===== src/rtl/oam_dma_pkg.sv =====
// oam_dma_pkg: shared types and constants for the sprite-DMA controller.
//   dma_state_t   controller state encoding
//   OAM_DMA_ADDR  CPU write address that triggers a sprite DMA ($4014)
//   OAMDATA_ADDR  destination address of every DMA write ($2004)
package oam_dma_pkg;

    typedef enum logic [2:0] {
        IDLE  = 3'd0,
        HALT  = 3'd1,
        ALIGN = 3'd2,
        READ  = 3'd3,
        WRITE = 3'd4
    } dma_state_t;

    localparam logic [15:0] OAM_DMA_ADDR = 16'h4014;
    localparam logic [15:0] OAMDATA_ADDR = 16'h2004;

endpackage


===== src/rtl/oam_dma.sv =====
// oam_dma: sprite-DMA controller and bus arbiter between the 6502 core and
// the system bus. A core write of P to DMA_REG halts the core and copies
// $P00-$PFF to OAM_DATA, one read/write pair per byte. When idle the core's
// bus signals pass straight through.
// Ports:
//   clk         system clock, state advances on the falling edge (as the cpu)
//   rst_n       asynchronous active-low reset
//   cpu_addr    core address          cpu_rw     core direction (1 = read)
//   cpu_wdata   core write data       cpu_rdy    1 = core may advance
//   bus_addr    arbitrated address    bus_rw     arbitrated direction
//   bus_wdata   arbitrated write data bus_rdata  read data from the decoder
//   dma_active  1 while the controller owns the bus
//   dma_index   current byte index (debug)
module oam_dma
    import oam_dma_pkg::*;
#(
    parameter logic [15:0] DMA_REG  = OAM_DMA_ADDR,
    parameter logic [15:0] OAM_DATA = OAMDATA_ADDR
) (
    input  logic        clk,
    input  logic        rst_n,
    input  logic [15:0] cpu_addr,
    input  logic        cpu_rw,
    input  logic [7:0]  cpu_wdata,
    output logic        cpu_rdy,
    output logic [15:0] bus_addr,
    output logic        bus_rw,
    output logic [7:0]  bus_wdata,
    input  logic [7:0]  bus_rdata,
    output logic        dma_active,
    output logic [7:0]  dma_index
);

    dma_state_t state;
    dma_state_t state_nxt;
    logic [7:0] page;
    logic [7:0] index;
    logic [7:0] latch;
    logic       parity;
    logic       trigger;

    // Only an idle controller listens for the trigger; writes to DMA_REG
    // issued while halted are ignored.
    assign trigger   = (state == IDLE) && !cpu_rw && (cpu_addr == DMA_REG);
    assign dma_index = index;

    always_ff @(negedge clk or negedge rst_n) begin
        if (!rst_n) begin
            state  <= IDLE;
            page   <= 8'h00;
            index  <= 8'h00;
            latch  <= 8'h00;
            parity <= 1'b0;
        end else begin
            // Free-running cycle parity, used to align the first read.
            parity <= ~parity;
            state  <= state_nxt;
            if (trigger) begin
                page  <= cpu_wdata;
                index <= 8'h00;
            end
            if (state == READ) begin
                latch <= bus_rdata;
            end
            // The last byte leaves index at $FF so it never rolls into the
            // next page.
            if ((state == WRITE) && (index != 8'hFF)) begin
                index <= index + 8'd1;
            end
        end
    end

    always_comb begin
        state_nxt  = state;
        cpu_rdy    = 1'b0;
        dma_active = 1'b1;
        bus_addr   = cpu_addr;
        bus_rw     = cpu_rw;
        bus_wdata  = cpu_wdata;
        case (state)
            IDLE: begin
                cpu_rdy    = 1'b1;
                dma_active = 1'b0;
                if (trigger) begin
                    state_nxt = HALT;
                end
            end
            HALT: begin
                // Dummy read at whatever address the halted core presents.
                bus_rw    = 1'b1;
                state_nxt = parity ? ALIGN : READ;
            end
            ALIGN: begin
                bus_rw    = 1'b1;
                state_nxt = READ;
            end
            READ: begin
                bus_addr  = {page, index};
                bus_rw    = 1'b1;
                state_nxt = WRITE;
            end
            WRITE: begin
                bus_addr  = OAM_DATA;
                bus_rw    = 1'b0;
                bus_wdata = latch;
                state_nxt = (index == 8'hFF) ? IDLE : READ;
            end
            default: begin
                state_nxt = IDLE;
            end
        endcase
    end

endmodule


===== config.mk =====
export PLATFORM = asap7
export DESIGN_NAME = oam_dma
export DESIGN_NICKNAME = d
export VERILOG_FILES = /design/src/rtl/oam_dma_pkg.sv /design/src/rtl/oam_dma.sv
export SDC_FILE = /design/constraint.sdc
export NUM_CORES = 1
export LEC_CHECK = 0
export BUFFER_PORTS_ARGS = -buffer_cell BUFx2_ASAP7_75t_R
export CORE_UTILIZATION = 38
export CORNER = BC
export DETAILED_ROUTE_END_ITERATION = 10
export PLACE_DENSITY = 0.65
export SYNTH_ARGS = -nofsm -noshare
export SYNTH_HDL_FRONTEND = slang
export SYNTH_SLANG_ARGS = --single-unit

===== constraint.sdc =====
# times in ps, capacitances in fF
create_clock -name clk -period 280 [get_ports clk]
set_clock_uncertainty 15 [all_clocks]
set_input_delay 28 -clock clk [delete_from_list [all_inputs] [get_ports clk]]
set_output_delay 28 -clock clk [all_outputs]
set_load 2 [all_outputs]

===== asap7_excerpts/config.mk =====
# From asap7/config.mk (excerpt)
# A value set with ?= is a default, which the design's own settings replace.
export DONT_USE_CELLS          = *x1p*_ASAP7* *xp*_ASAP7*
export DONT_USE_CELLS          += SDF* ICG*
export MIN_ROUTING_LAYER       ?= M2
export MIN_CLK_ROUTING_LAYER   ?= M4
export MAX_ROUTING_LAYER       ?= M7

===== asap7_excerpts/tech.lef =====
# From asap7/lef/asap7_tech_1x_201209.lef (excerpt)
LAYER M1
  TYPE ROUTING ;
  DIRECTION VERTICAL ;
  PITCH 0.036 ;
  WIDTH 0.018 ;
END M1
LAYER M2
  TYPE ROUTING ;
  DIRECTION HORIZONTAL ;
  WIDTH 0.018 ;
  PITCH 0.045 0.036 ;
END M2
LAYER M3
  TYPE ROUTING ;
  DIRECTION VERTICAL ;
  PITCH 0.036 ;
  WIDTH 0.018 ;
END M3
LAYER M4
  TYPE ROUTING ;
  DIRECTION HORIZONTAL ;
  PITCH 0.048 ;
  WIDTH 0.024 ;
END M4
LAYER M5
  TYPE ROUTING ;
  DIRECTION VERTICAL ;
  PITCH 0.048 ;
  WIDTH 0.024 ;
END M5
LAYER M6
  TYPE ROUTING ;
  DIRECTION HORIZONTAL ;
  PITCH 0.064 ;
  WIDTH 0.032 ;
END M6
LAYER M7
  TYPE ROUTING ;
  DIRECTION VERTICAL ;
  PITCH 0.064 ;
  WIDTH 0.032 ;
  TYPE ROUTING ;
  DIRECTION VERTICAL ;
END M7
# From asap7/lef/asap7sc7p5t_28_R_1x_220121a.lef (excerpt)
SITE asap7sc7p5t
  CLASS CORE ;
  SIZE 0.054 BY 0.270 ;
END asap7sc7p5t

===== asap7_excerpts/setRC.tcl =====
# From asap7/setRC.tcl (excerpt)
# Resistance in kohm and capacitance in fF, per um of wire. Final timing uses extracted values instead.
set_layer_rc -layer M2 -resistance 4.62311E-02 -capacitance 1.84542E-01
set_layer_rc -layer M3 -resistance 3.63251E-02 -capacitance 1.53955E-01
set_layer_rc -layer M4 -resistance 2.03083E-02 -capacitance 1.89434E-01
set_layer_rc -layer M5 -resistance 1.93005E-02 -capacitance 1.71593E-01
set_layer_rc -layer M6 -resistance 1.18619E-02 -capacitance 1.76146E-01
set_layer_rc -layer M7 -resistance 1.25311E-02 -capacitance 1.47030E-01
set_wire_rc -signal -resistance 3.23151E-02 -capacitance 1.73323E-01
set_wire_rc -clock -resistance 5.13971E-02 -capacitance 1.44549E-01

===== asap7_excerpts/cells.lib =====
/* Parts of the Liberty data used for synthesis and timing (excerpt, values as in the source). It
   holds, for a selection of cell families, the type with the most total area after synthesis (run
   1). The tables are samples, cut to their first index points. All files have the units and
   conditions of the first. Other cells, attributes and tables are omitted. */
/* asap7/lib/NLDM/asap7sc7p5t_AO_RVT_FF_nldm_211120.lib.gz */
library (asap7sc7p5t_AO_RVT_FF_nldm_211120) {
  delay_model : table_lookup;
  capacitive_load_unit (1,ff);
  leakage_power_unit : "1pW";
  time_unit : "1ps";
  voltage_unit : "1V";
  input_threshold_pct_fall : 50;
  input_threshold_pct_rise : 50;
  nom_temperature : 0;
  nom_voltage : 0.77;
  output_threshold_pct_fall : 50;
  output_threshold_pct_rise : 50;
  slew_lower_threshold_pct_fall : 10;
  slew_lower_threshold_pct_rise : 10;
  slew_upper_threshold_pct_fall : 90;
  slew_upper_threshold_pct_rise : 90;
  operating_conditions (PVT_0P77V_0C) {
    process : 1;
    temperature : 0;
    voltage : 0.77;
  }
  cell (AO22x1_ASAP7_75t_R) {
    area : 0.13122;
    leakage_power () {
      value : 71.8776;
    }
    pin (Y) {
      direction : output;
      function : "(A1 * A2) + (B1 * B2)";
    }
    pin (A1) {
      direction : input;
      capacitance : 0.415121;
      rise_capacitance : 0.415121;
      fall_capacitance : 0.414887;
    }
    pin (A2) {
      direction : input;
      capacitance : 0.451093;
      rise_capacitance : 0.445555;
      fall_capacitance : 0.451093;
    }
    pin (B1) {
      direction : input;
      capacitance : 0.439486;
      rise_capacitance : 0.439486;
      fall_capacitance : 0.434294;
    }
    pin (B2) {
      direction : input;
      capacitance : 0.466129;
      rise_capacitance : 0.466129;
      fall_capacitance : 0.465552;
    }
  }
}
/* asap7/lib/NLDM/asap7sc7p5t_OA_RVT_FF_nldm_211120.lib.gz */
library (asap7sc7p5t_OA_RVT_FF_nldm_211120) {
  cell (OA21x2_ASAP7_75t_R) {
    area : 0.10206;
    leakage_power () {
      value : 118.393;
    }
    pin (Y) {
      direction : output;
      function : "(A1 * B) + (A2 * B)";
    }
    pin (A1) {
      direction : input;
      capacitance : 0.618357;
      rise_capacitance : 0.61012;
      fall_capacitance : 0.618357;
    }
    pin (A2) {
      direction : input;
      capacitance : 0.64849;
      rise_capacitance : 0.64849;
      fall_capacitance : 0.648421;
    }
    pin (B) {
      direction : input;
      capacitance : 0.636321;
      rise_capacitance : 0.636321;
      fall_capacitance : 0.629252;
    }
  }
}
/* asap7/lib/NLDM/asap7sc7p5t_SEQ_RVT_FF_nldm_220123.lib */
library (asap7sc7p5t_SEQ_RVT_FF_nldm_220123) {
  power_lut_template (passive_power_template_7x1) {
    variable_1 : input_transition_time;
  }
  cell (DFFASRHQNx1_ASAP7_75t_R) {
    area : 0.37908;
    leakage_power () {
      value : 190.671;
    }
    pin (QN) {
      direction : output;
      function : "IQN";
    }
    pin (CLK) {
      direction : input;
      capacitance : 0.503152;
      rise_capacitance : 0.503152;
      fall_capacitance : 0.502958;
      internal_power () {
        when : "(!D * !RESETN * !SETN * !QN)";
        rise_power (passive_power_template_7x1) {
          index_1 ("5, 10");
          values ( \
            "0.3345, 0.32966" \
          );
        }
      }
    }
    pin (D) {
      direction : input;
      capacitance : 0.623429;
      rise_capacitance : 0.623429;
      fall_capacitance : 0.620511;
    }
    pin (RESETN) {
      direction : input;
      capacitance : 0.802909;
      rise_capacitance : 0.802909;
      fall_capacitance : 0.800303;
    }
    pin (SETN) {
      direction : input;
      capacitance : 1.16446;
      rise_capacitance : 1.16211;
      fall_capacitance : 1.16446;
    }
    ff (IQN,IQNN) {
      clear : "!SETN";
      clocked_on : "CLK";
      next_state : "!D";
      preset : "!RESETN";
    }
  }
}

After elaboration in Yosys (flattened, before gate mapping)
Cells that the tools add are included.
{"block": "classes", "mux": 11, "eq_ne": 8, "n_reduce_logical": 7, "n_addsub": 1, "bitwise_logic": 1}
{"op": "$pmux 16 s2", "count": 1}
{"op": "$mux 8", "count": 3}
{"op": "$eq 16x15->1 const B", "count": 1}
{"op": "$pmux 3 s5", "count": 1}
{"op": "$add 8x1->8 const B", "count": 1}
{"op": "$eq 8x8->1 const B", "count": 1}
{"op": "$ne 8x8->1 const B", "count": 1}
{"op": "$eq 3x2->1 const B", "count": 2}
{"op": "$eq 3x1->1 const B", "count": 1}
{"op": "$eq 3x3->1 const B", "count": 1}
{"op": "$logic_and 1x1->1", "count": 3}
{"op": "$logic_not 3->1", "count": 1}
{"op": "$mux 1", "count": 3}
{"op": "$mux 3", "count": 1}
{"op": "$reduce_or 3->1", "count": 1}
{"op": "$mux 2", "count": 1}
{"op": "$ne 2x2->1 const B", "count": 1}
{"op": "$pmux 1 s2", "count": 1}
{"op": "$reduce_bool 2->1", "count": 1}
{"op": "$logic_not 1->1", "count": 1}
{"op": "$not 1->1", "count": 1}
{"block": "word_totals", "out_inout_bits": 35, "reg_bits": 28, "word_cells": 33}

Depth between registers and ports, before layout
Gate-level depths: netlist (run 1).
{"block": "depth", "word_depth": 5, "mapped_depth": 8}

Cells and area after synthesis (run 1), for the excerpt's cell types
{"cell": "DFFASRHQNx1", "count": 28, "area_um2": 10.614}
{"cell": "OA21x2", "count": 20, "area_um2": 2.041}
{"cell": "AO22x1", "count": 15, "area_um2": 1.968}
{"cell": "types not in the excerpt (25)", "count": 117, "area_um2": 10.337}
{"cell": "total", "count": 180, "area_um2": 24.961}

==> results.toml, run 1 <==
[outcome]
status = "finished, violations left"
failed_checks = "negative setup slack"

[drt]
wl_m2_um = 204
wl_per_cell_um = 1.58
num_vias = 2334
wl_m4_um = 78
detail_route.vias_per_cell = 5.89
first_pass_iters = 3
postRouteAntennaNets = 0
drtIter0Drc = 50
drt_wl_total_um = 627
wl_m3_um = 299
drc_errors = 0

[layout]
fillers = 385
layout.nets = 374
syn2layout_area_growth_pct = 55.8
final_cell_mix = "66 x BUFx3, 45 x INVx1, 41 x BUFx2, 28 x DFFASRHQNx1, 28 x TIEHIx1"
design_area_um2 = 38.9
diodes = 0
drive_gt1_frac = 0.494
instances_no_fill = 396
final_common_cell = "BUFx3"

[worst_setup_path]
start_kind = "flip-flop"
required_ps = 237
regToRegEndpoint = "dma_index[5]$_DFFE_NN0P_"
critPathKind = "flip-flop to output port"
r2r-start = "dma_index[2]$_DFFE_NN0P_"
r2r_cells = 7
cp_data_arrival_time_ps = 341
end_kind = "output port"
rrSetupSlack_ps = 30
cp_max_fo = 15

[global_route]
grt_max_degree = 29
grt_pass1_wl_mm = 1.03
overflow = 0
grt_pass1_vias = 2440
grt_use_total = 0.0796

[sta]
hold_slack_ps = 14.8
setup_viol = 35
slew_viol_final = 0
rsz0062_at_grt = "true"
fin_ws_ps = -104
timing_hold_violations_final = 0
tightest_slew_ps = 95.2
tns_ps = -2859
relSlewSlack = 0.703

[clocking]
cts_tree = "done"
clock-root-buffer = "BUFx2"
numCtsBuffers = 3
cts.sinks = 28
htree_levels = 1
cts.path.max_buffers = 2
clock_latency_ps = 53
ctsHoldBuffers = 0
cts.reportedPaths.clkPinSlew_ps = 12

[pwr]
ir_worst_vdd_mv = 2.97
p_leak_nw = 27.2
seq_power_share = 0.337
p_sw_frac = 0.346
power.density_nw_per_um2 = 8350
clkPwrFrac = 0.561
power.switching_mw = 0.112
p_int_mw = 0.212
power_frac_comb = 0.102

[yosys]
synthSimpleGateAreaFrac = 0.171
synth_top_area_frac = 0.425
syn_area_per_cell_um2 = 0.139
yosysTopAreaCell = "DFFASRHQNx1"
synthFlopType = "DFFASRHQNx1"
synth_comb_area_leader = "compound AO/OA/AOI/OAI gates"
synth.distinct_cells = 28
synth_area_leaders = "DFFASRHQNx1 43%, OA21x2 8.2%, AO22x1 7.9%"
async_flop_share = 1.00
syn_inst = 180
synth_compound_area_frac = 0.295
synthAdderAreaFrac = 0.00526
ys_seq_elements = 28
yosys_warnings = 1
synth-xor-area-share = 0.0129
yosysSeqAreaShare = 0.425
syn-cell-area_um2 = 25.0

[floorplanning]
io_pins = 70
start_util = 0.396
fp.dieW_um = 10.1
rows = 29
die_y_um = 10.1
core_um2 = 63.0
dieArea_um2 = 102

[placed_design]
preCtsSetupSlack_ps = -59.3
io_buffers = 69
hpwl_um = 475
placed_cell_area_um2 = 35.1
gp_congestion = 0.540
place_inst = 353

[hold_path]
hold_path.class = "flip-flop to flip-flop"
worstHoldEndpoint = "parity$_DFF_NN0_"
holdPathStages = 0
holdCritStartpoint = "parity$_DFF_NN0_"

[flow_run]
max_cap_violations = 0
## repair_timing
item                       in CTS  in global routing
hold endpoints to repair        0                  0
setup endpoints to repair      35                 35
pin swaps                       1                  2
setup buffers                   6                  5
gates resized for setup        43                  0
gates cloned                    1                  0
## how the worst max path moves through the flow
stage	from	end	slack, ps
3_3_place_gp	state[0]$_DFFE_NN0P_	bus_addr[15]	-58
4_1_cts	state[0]$_DFFE_NN0P_	bus_addr[15]	-104
2_1_floorplan	state[1]$_DFFE_NN0P_	bus_wdata[5]	-65
3_5_place_dp	state[0]$_DFFE_NN0P_	bus_addr[15]	-59
6_report	state[0]$_DFFE_NN0P_	bus_addr[15]	-104
5_1_grt	state[0]$_DFFE_NN0P_	bus_addr[15]	-110
## critical path, stage by stage, from the launching register on
cell	delay, ps
DFFASRHQNx1	48
NAND2x1	11
OR2x2	24
AND2x4	23
AO22x1	24
BUFx2	16
## cell families (layout without fill, tap and decap cells)
| logic type | Yosys count | after routing |
|---|---|---|
| AOI/OAI and AO/OA | 68 | 68 |
| and+or+nand+nor | 43 | 43 |
| buffers and inverters | 37 | 168 |
| DFF | 28 | 28 |
| xor gates and xnor gates | 2 | 2 |
| adders and majority gates | 1 | 1 |
| other | 1 | 28 |
## through the flow
step	util	power, mW
after floorplan	-	0.153
after global placement	0.558	0.175
after detailed placement	0.558	0.175
after CTS	0.610	0.326
after global routing	0.617	0.341
final	0.617	0.325
## registers in the layout (all words and copies together) (netlist names)
register   flops
dma_index      8
latch          8
page           8
state          3
parity         1
## synthesized netlist by cell type, drive strengths merged (2+ instances only)
| cell type | count |
|---|---|
| AND2 | 3 |
| AO21 | 20 |
| AO22 | 15 |
| AO32 | 2 |
| AOI21 | 4 |
| AOI22 | 2 |
| BUF | 13 |
| DFFASRHQN | 28 |
| INV | 24 |
| NAND2 | 12 |
| NOR2 | 11 |
| NOR3 | 2 |
| OA21 | 20 |
| OAI21 | 4 |
| OR2 | 2 |
| OR3 | 6 |
| OR4 | 5 |
## layer usage
| layer | GRT usage | vias to the layer above | part of all wire |
|---|---|---|---|
| M1 | - | 899 | - |
| M3 | 0.160 | 159 | 0.48 |
| M2 | 0.151 | 1220 | 0.33 |
| M4 | 0.0365 | 56 | 0.12 |
| M7 | 0 | - | 0 |
| M5 | 0.0444 | 0 | 0.072 |
| M6 | 0 | 0 | 0 |
## area by class of cell
type                       count  area, um2  area share
tie                           28       1.22      0.0315
sequential                    28       10.6       0.273
multi-input combinational    114       12.4       0.318
inverter                      23       1.24      0.0319
clock buffer                   4      0.656      0.0169
clock inverter                28       1.22      0.0315
timing repair buffer         113       9.86       0.253
tap                           58       1.69      0.0435
## power groups by stage
stage	sequential, mW	clock [mW]	combinational [mW]
final	0.109	0.182	0.0332
after global routing	0.109	0.196	0.0351
after CTS	0.109	0.183	0.0331
after detailed placement	0.112	0.0309	0.0322
after global placement	0.112	0.0309	0.0322
after floorplan	0.111	0.0309	0.0110
No activity file was read; power rests on OpenSTA's default activity.
==> run 2, diff against run 1 <==
--- a/config.mk
+++ b/config.mk
@@ -9,7 +9,7 @@
 export CORE_UTILIZATION = 38
 export CORNER = BC
 export DETAILED_ROUTE_END_ITERATION = 10
-export PLACE_DENSITY = 0.65
+export PLACE_DENSITY_LB_ADDON = 0.12
 export SYNTH_ARGS = -nofsm -noshare
 export SYNTH_HDL_FRONTEND = slang
 export SYNTH_SLANG_ARGS = --single-unit
==> results.toml, run 2 (synthesis gave the netlist of run 1 again) <==
[clocking]
ctsHoldBuffers = 0
cts_tree = "done"
cts.reportedPaths.clkPinSlew_ps = 13
htree_levels = 1
numCtsBuffers = 3
cts.path.max_buffers = 2
cts.sinks = 28
clock-root-buffer = "BUFx2"
clock_latency_ps = 52

[flow_run]
max_cap_violations = 0

[floorplanning]
rows = 29
start_util = 0.396
die_y_um = 10.1
io_pins = 70
fp.dieW_um = 10.1
core_um2 = 63.0
dieArea_um2 = 102

[layout]
final_common_cell = "BUFx3"
syn2layout_area_growth_pct = 57.5
fillers = 396
drive_gt1_frac = 0.510
utilization = 0.624
design_area_um2 = 39.3
diodes = 0
multi_input_area_um2 = 12.7
final_cell_mix = "71 x BUFx3, 45 x INVx1, 38 x BUFx2, 28 x DFFASRHQNx1, 28 x TIEHIx1"
layout.nets = 377
register_area_um2 = 10.6

[hold_path]
hold_path.class = "flip-flop to flip-flop"

[outcome]
status = "finished, violations left"
failed_checks = "negative setup slack"

[drt]
drt_wl_total_um = 619
wl_per_cell_um = 1.55
first_pass_iters = 3
num_vias = 2336
postRouteAntennaNets = 0
detail_route.vias_per_cell = 5.85
drc_errors = 0
drtIter0Drc = 34

[worst_setup_path]
crit_slowest_cell = "DFFASRHQNx1"
cp_num_buf_inv = 2
cp_data_arrival_time_ps = 336
cpLargestDelayFamily = "simple AND/OR/NAND/NOR gates"
required_ps = 237
start_kind = "flip-flop"
critPathKind = "flip-flop to output port"
cp_max_fo = 8
end_kind = "output port"
cpPeakStageDelay_ps = 48
cp_cell_sequence = "NAND2x1 -> OR2x6 -> BUFx12f -> NOR2x1 -> AO21x1 -> BUFx3"

[pwr]
p_leak_nw = 28.3
power_frac_comb = 0.113
power.density_nw_per_um2 = 7510
p_int_mw = 0.188
power.switching_mw = 0.107
p_sw_frac = 0.362
clkPwrFrac = 0.516
seq_power_share = 0.370
ir_worst_vdd_mv = 3.03

[sta]
fin_ws_ps = -99.4
slew_viol_final = 0
tightest_slew_ps = 96.1
hold_slack_ps = 17.0
setup_viol = 35
rsz0062_at_grt = "true"
relSlewSlack = 0.700
timing_hold_violations_final = 0

[global_route]
grt_pass1_wl_um = 961
overflow = 0
grt_max_degree = 29
grt_use_total = 0.0735
grt_pass1_vias = 2278

[placed_design]
placed_cell_area_um2 = 35.2
hpwl_um = 470
gp_congestion = 0.528
io_buffers = 69
-- run 2: changes by cell type in the layout (fill, tap and decap cells not counted), sizes merged --
cell	change
AND2	+1
BUF	+2
-- run 2: routing by layer --
metal,vias up,wire length (um),track usage
M6,0,0,0
M7,-,0,0
M2,1239,233,0.153
M5,0,37,0.0351
M4,48,70,0.0373
M1,906,-,-
M3,143,277,0.137
-- run 2: repair_timing --
| action | in CTS | in global routing |
|---|---|---|
| gates resized for setup | 49 | 14 |
| gates cloned | 1 | 2 |
| setup endpoints to repair | 35 | 35 |
| pin swaps | 5 | 19 |
| setup buffers | 10 | 4 |
-- run 2: metrics by stage --
step | total power, mW | std cells | setup TNS, ps | setup WS, ps
floorplan | 0.153 | 207 | -1488 | -64.6
global placement | 0.175 | 355 | -1805 | -56.1
detailed placement | 0.175 | 355 | -1854 | -58.8
CTS | 0.297 | 395 | -2778 | -100
global route | 0.312 | 399 | -3028 | -106
finish | 0.295 | 399 | -2746 | -99.4
-- run 2: layout make-up --
cell class | instances | share of cell area
flip-flops and latches | 28 | 0.270
inverters | 23 | 0.0315
multi-input cells | 115 | 0.322
clock buffers | 4 | 0.0115
well taps | 58 | 0.0430
tie cells | 28 | 0.0312
clock inverters | 28 | 0.0312
repair buffers | 115 | 0.259
-- run 2: path summary, 6_finish.rpt --
check / start / endpoint / slack (ps) / cells past startpoint
max: state[0]$_DFFE_NN0P_ / bus_wdata[1] / -99 / 6
min: parity$_DFF_NN0_ / parity$_DFF_NN0_ / 17 / 0
max reg2reg: dma_index[2]$_DFFE_NN0P_ / dma_index[1]$_DFFE_NN0P_ / 29 / 7
min reg2reg: parity$_DFF_NN0_ / parity$_DFF_NN0_ / 17 / 0
max in group asynchronous: rst_n / dma_index[5]$_DFFE_NN0P_ / 110 / 1
min in group asynchronous: rst_n / latch[6]$_DFFE_NN0P_ / 116 / 1
-- run 2: power groups by stage --
stage                     clock network (mW)  logic (mW)  registers [mW]
final                                  0.152      0.0335           0.109
after global routing                   0.168      0.0350           0.109
after CTS                              0.155      0.0334           0.109
after global placement                0.0309      0.0321           0.112
after detailed placement              0.0309      0.0323           0.112
after floorplan                       0.0309      0.0110           0.111
==> run 3, diff against run 2 <==
--- a/config.mk
+++ b/config.mk
@@ -5,7 +5,9 @@
 export SDC_FILE = /design/constraint.sdc
 export NUM_CORES = 1
 export LEC_CHECK = 0
+export ABC_AREA = 1
 export BUFFER_PORTS_ARGS = -buffer_cell BUFx2_ASAP7_75t_R
+export CAP_MARGIN = 25
 export CORE_UTILIZATION = 38
 export CORNER = BC
 export DETAILED_ROUTE_END_ITERATION = 10
==> results.toml, run 3 <==
[hold_path]
holdCritStartpoint = "parity$_DFF_NN0_"
hold_path.class = "flip-flop to flip-flop"
holdPathStages = 0
worstHoldEndpoint = "parity$_DFF_NN0_"

[global_route]
grt_pass1_vias = 2428
grt_max_degree = 29
overflow = 0
grt_pass1_wl_mm = 1.06
grt_use_total = 0.0766

[clocking]
cts_tree = "done"
numCtsBuffers = 3
cts.reportedPaths.clkPinSlew_ps = 13
htree_levels = 1
cts.path.max_buffers = 2
cts.sinks = 28
ctsHoldBuffers = 0
clock_latency_ps = 53
clock-root-buffer = "BUFx2"

[flow_run]
max_cap_violations = 0

[sta]
tns_ps = -3080
slew_viol_final = 0
timing_hold_violations_final = 0
tightest_slew_ps = 100
relSlewSlack = 0.687
fin_ws_ps = -108
hold_slack_ps = 16.2
setup_viol = 35
rsz0062_at_grt = "true"

[layout]
design_area_um2 = 41.2
layout.nets = 395
final_cell_mix = "74 x BUFx3, 49 x INVx1, 37 x BUFx2, 33 x NOR2x1"
drive_gt1_frac = 0.412
final_common_cell = "BUFx3"
syn2layout_area_growth_pct = 56.5
diodes = 0

[floorplanning]
start_util = 0.393
rows = 30
die_y_um = 10.3
io_pins = 70
core_um2 = 66.9
fp.dieW_um = 10.3
dieArea_um2 = 107

[drt]
postRouteAntennaNets = 0
wl_per_cell_um = 1.53
num_vias = 2350
drc_errors = 0
drtIter0Drc = 56
drt_wl_total_um = 642
first_pass_iters = 3
detail_route.vias_per_cell = 5.61

[worst_setup_path]
rrSetupSlack_ps = 45
start_kind = "flip-flop"
end_kind = "output port"
cp_max_fo = 9
required_ps = 237
r2r-start = "state[1]$_DFFE_NN0P_"
cp_data_arrival_time_ps = 345
critPathKind = "flip-flop to output port"
regToRegEndpoint = "page[7]$_DFFE_NN0P_"
r2r_cells = 12

[yosys]
syn-cell-area_um2 = 26.3
syn_area_per_cell_um2 = 0.138
yosysSeqAreaShare = 0.403
yosysMostFrequentCell = "NOR2x1"
synthFlopType = "DFFASRHQNx1"
syn_inst = 191
yosysTopAreaCell = "DFFASRHQNx1"
yosys_warnings = 1
yosys-top-cells-count = "38 x NOR2x1, 28 x DFFASRHQNx1, 26 x INVx1, 19 x AO21x1, 14 x AO32x1"
ys_seq_elements = 28
async_flop_share = 1.00
synth.distinct_cells = 25
synth_area_leaders = "DFFASRHQNx1 40%, NOR2x1 13%, AO21x1 6.3%"
synth_top_area_frac = 0.403

[pwr]
p_leak_nw = 23.8
power.density_nw_per_um2 = 30000
ir_worst_vdd_mv = 5.89
finalPower_mw = 1.23

[placed_design]
gp_congestion = 0.547
placed_cell_area_um2 = 36.9
hpwl_um = 476
io_buffers = 69

[outcome]
failed_checks = "negative setup slack"
status = "finished, violations left"
[run 3: changes by cell type in the layout (fill, tap and decap cells not counted), moves of 5 or more]
| cell | previous run | this run |
|---|---|---|
| OAI21x1 | 4 | 9 |
| NAND2x2 | 0 | 5 |
| AO32x1 | 2 | 14 |
| OA21x2 | 20 | 1 |
| AOI21x1 | 4 | 12 |
| AO22x2 | 15 | 0 |
| NOR2x2 | 1 | 8 |
| NOR2x1 | 10 | 33 |
[run 3: final cells by class]
| class | count | area (um2) |
|---|---|---|
| Fill cell | 404 | 25.7 |
| Multi-Input combinational cell | 126 | 13.9 |
| Sequential cell | 28 | 10.6 |
| Timing Repair Buffer | 117 | 10.3 |
| Tap cell | 60 | 1.75 |
| Inverter | 27 | 1.46 |
| Clock inverter | 28 | 1.22 |
| Tie cell | 28 | 1.22 |
| Clock buffer | 4 | 0.656 |
| Timing Repair inverter | 1 | 0.0583 |
[run 3: cell families (layout without fill, tap and decap cells)]
family | count (synthesis) | count (layout) | synth area share
DFF | 28 | 28 | 0.403
AOI/OAI and AO/OA | 58 | 58 | 0.239
other | 1 | 28 | 0.00166
and+or+nand+nor | 64 | 65 | 0.253
buffers and inverters | 37 | 177 | 0.0848
xor gates and xnor gates | 3 | 3 | 0.0183
[run 3: how the worst max path moves through the flow]
stage | depth (start not counted) | from | end | slack [ps]
after global routing | 7 | state[1]$_DFFE_NN0P_ | bus_wdata[5] | -117
after detailed placement | 6 | state[0]$_DFFE_NN0P_ | bus_addr[8] | -55
after global placement | 6 | state[0]$_DFFE_NN0P_ | bus_addr[14] | -53
after CTS | 6 | state[1]$_DFFE_NN0P_ | bus_addr[0] | -109
after floorplan | 6 | state[1]$_DFFE_NN0P_ | bus_wdata[6] | -53
final | 7 | state[1]$_DFFE_NN0P_ | bus_wdata[5] | -108
[run 3: repair_timing]
| item | 4_1_cts | 5_1_grt |
|---|---|---|
| cloned | 2 | 0 |
| setup buffers | 10 | 5 |
| pin swaps | 18 | 6 |
| setup endpoints to repair | 35 | 35 |
| gates resized for setup | 45 | 3 |
[run 3: report_power, final]
group	total, mW	switching [mW]	leakage, nW	internal (mW)
combinational	0.795	0.378	19.3	0.418
sequential	0.257	0.0378	3.45	0.219
clock	0.182	0.0936	1.04	0.0882
total	1.23	0.509	23.8	0.725
[run 3: layer usage]
| metal | global-route usage | wire length, um | vias up |
|---|---|---|---|
| M6 | 0 | 0 | 0 |
| M7 | 0 | 0 | - |
| M1 | - | - | 940 |
| M2 | 0.161 | 235 | 1219 |
| M3 | 0.141 | 305 | 132 |
| M4 | 0.0299 | 51 | 59 |
| M5 | 0.0463 | 49 | 0 |
[run 3: stage by stage]
stage	std cells	setup WS, ps	util
global route	419	-117	0.615
detailed placement	372	-55.2	0.551
CTS	415	-109	0.610
finish	419	-108	0.615
global placement	372	-53.3	0.551
floorplan	218	-53.4	-
[run 3: critical path: stages (launching register included)]
cell and delay [ps]:
DFFASRHQNx1 43, BUFx3 18, NAND2x2 11, NOR2x2 19, INVx5 17, NOR2x1 9, AO21x1 17, BUFx3 14
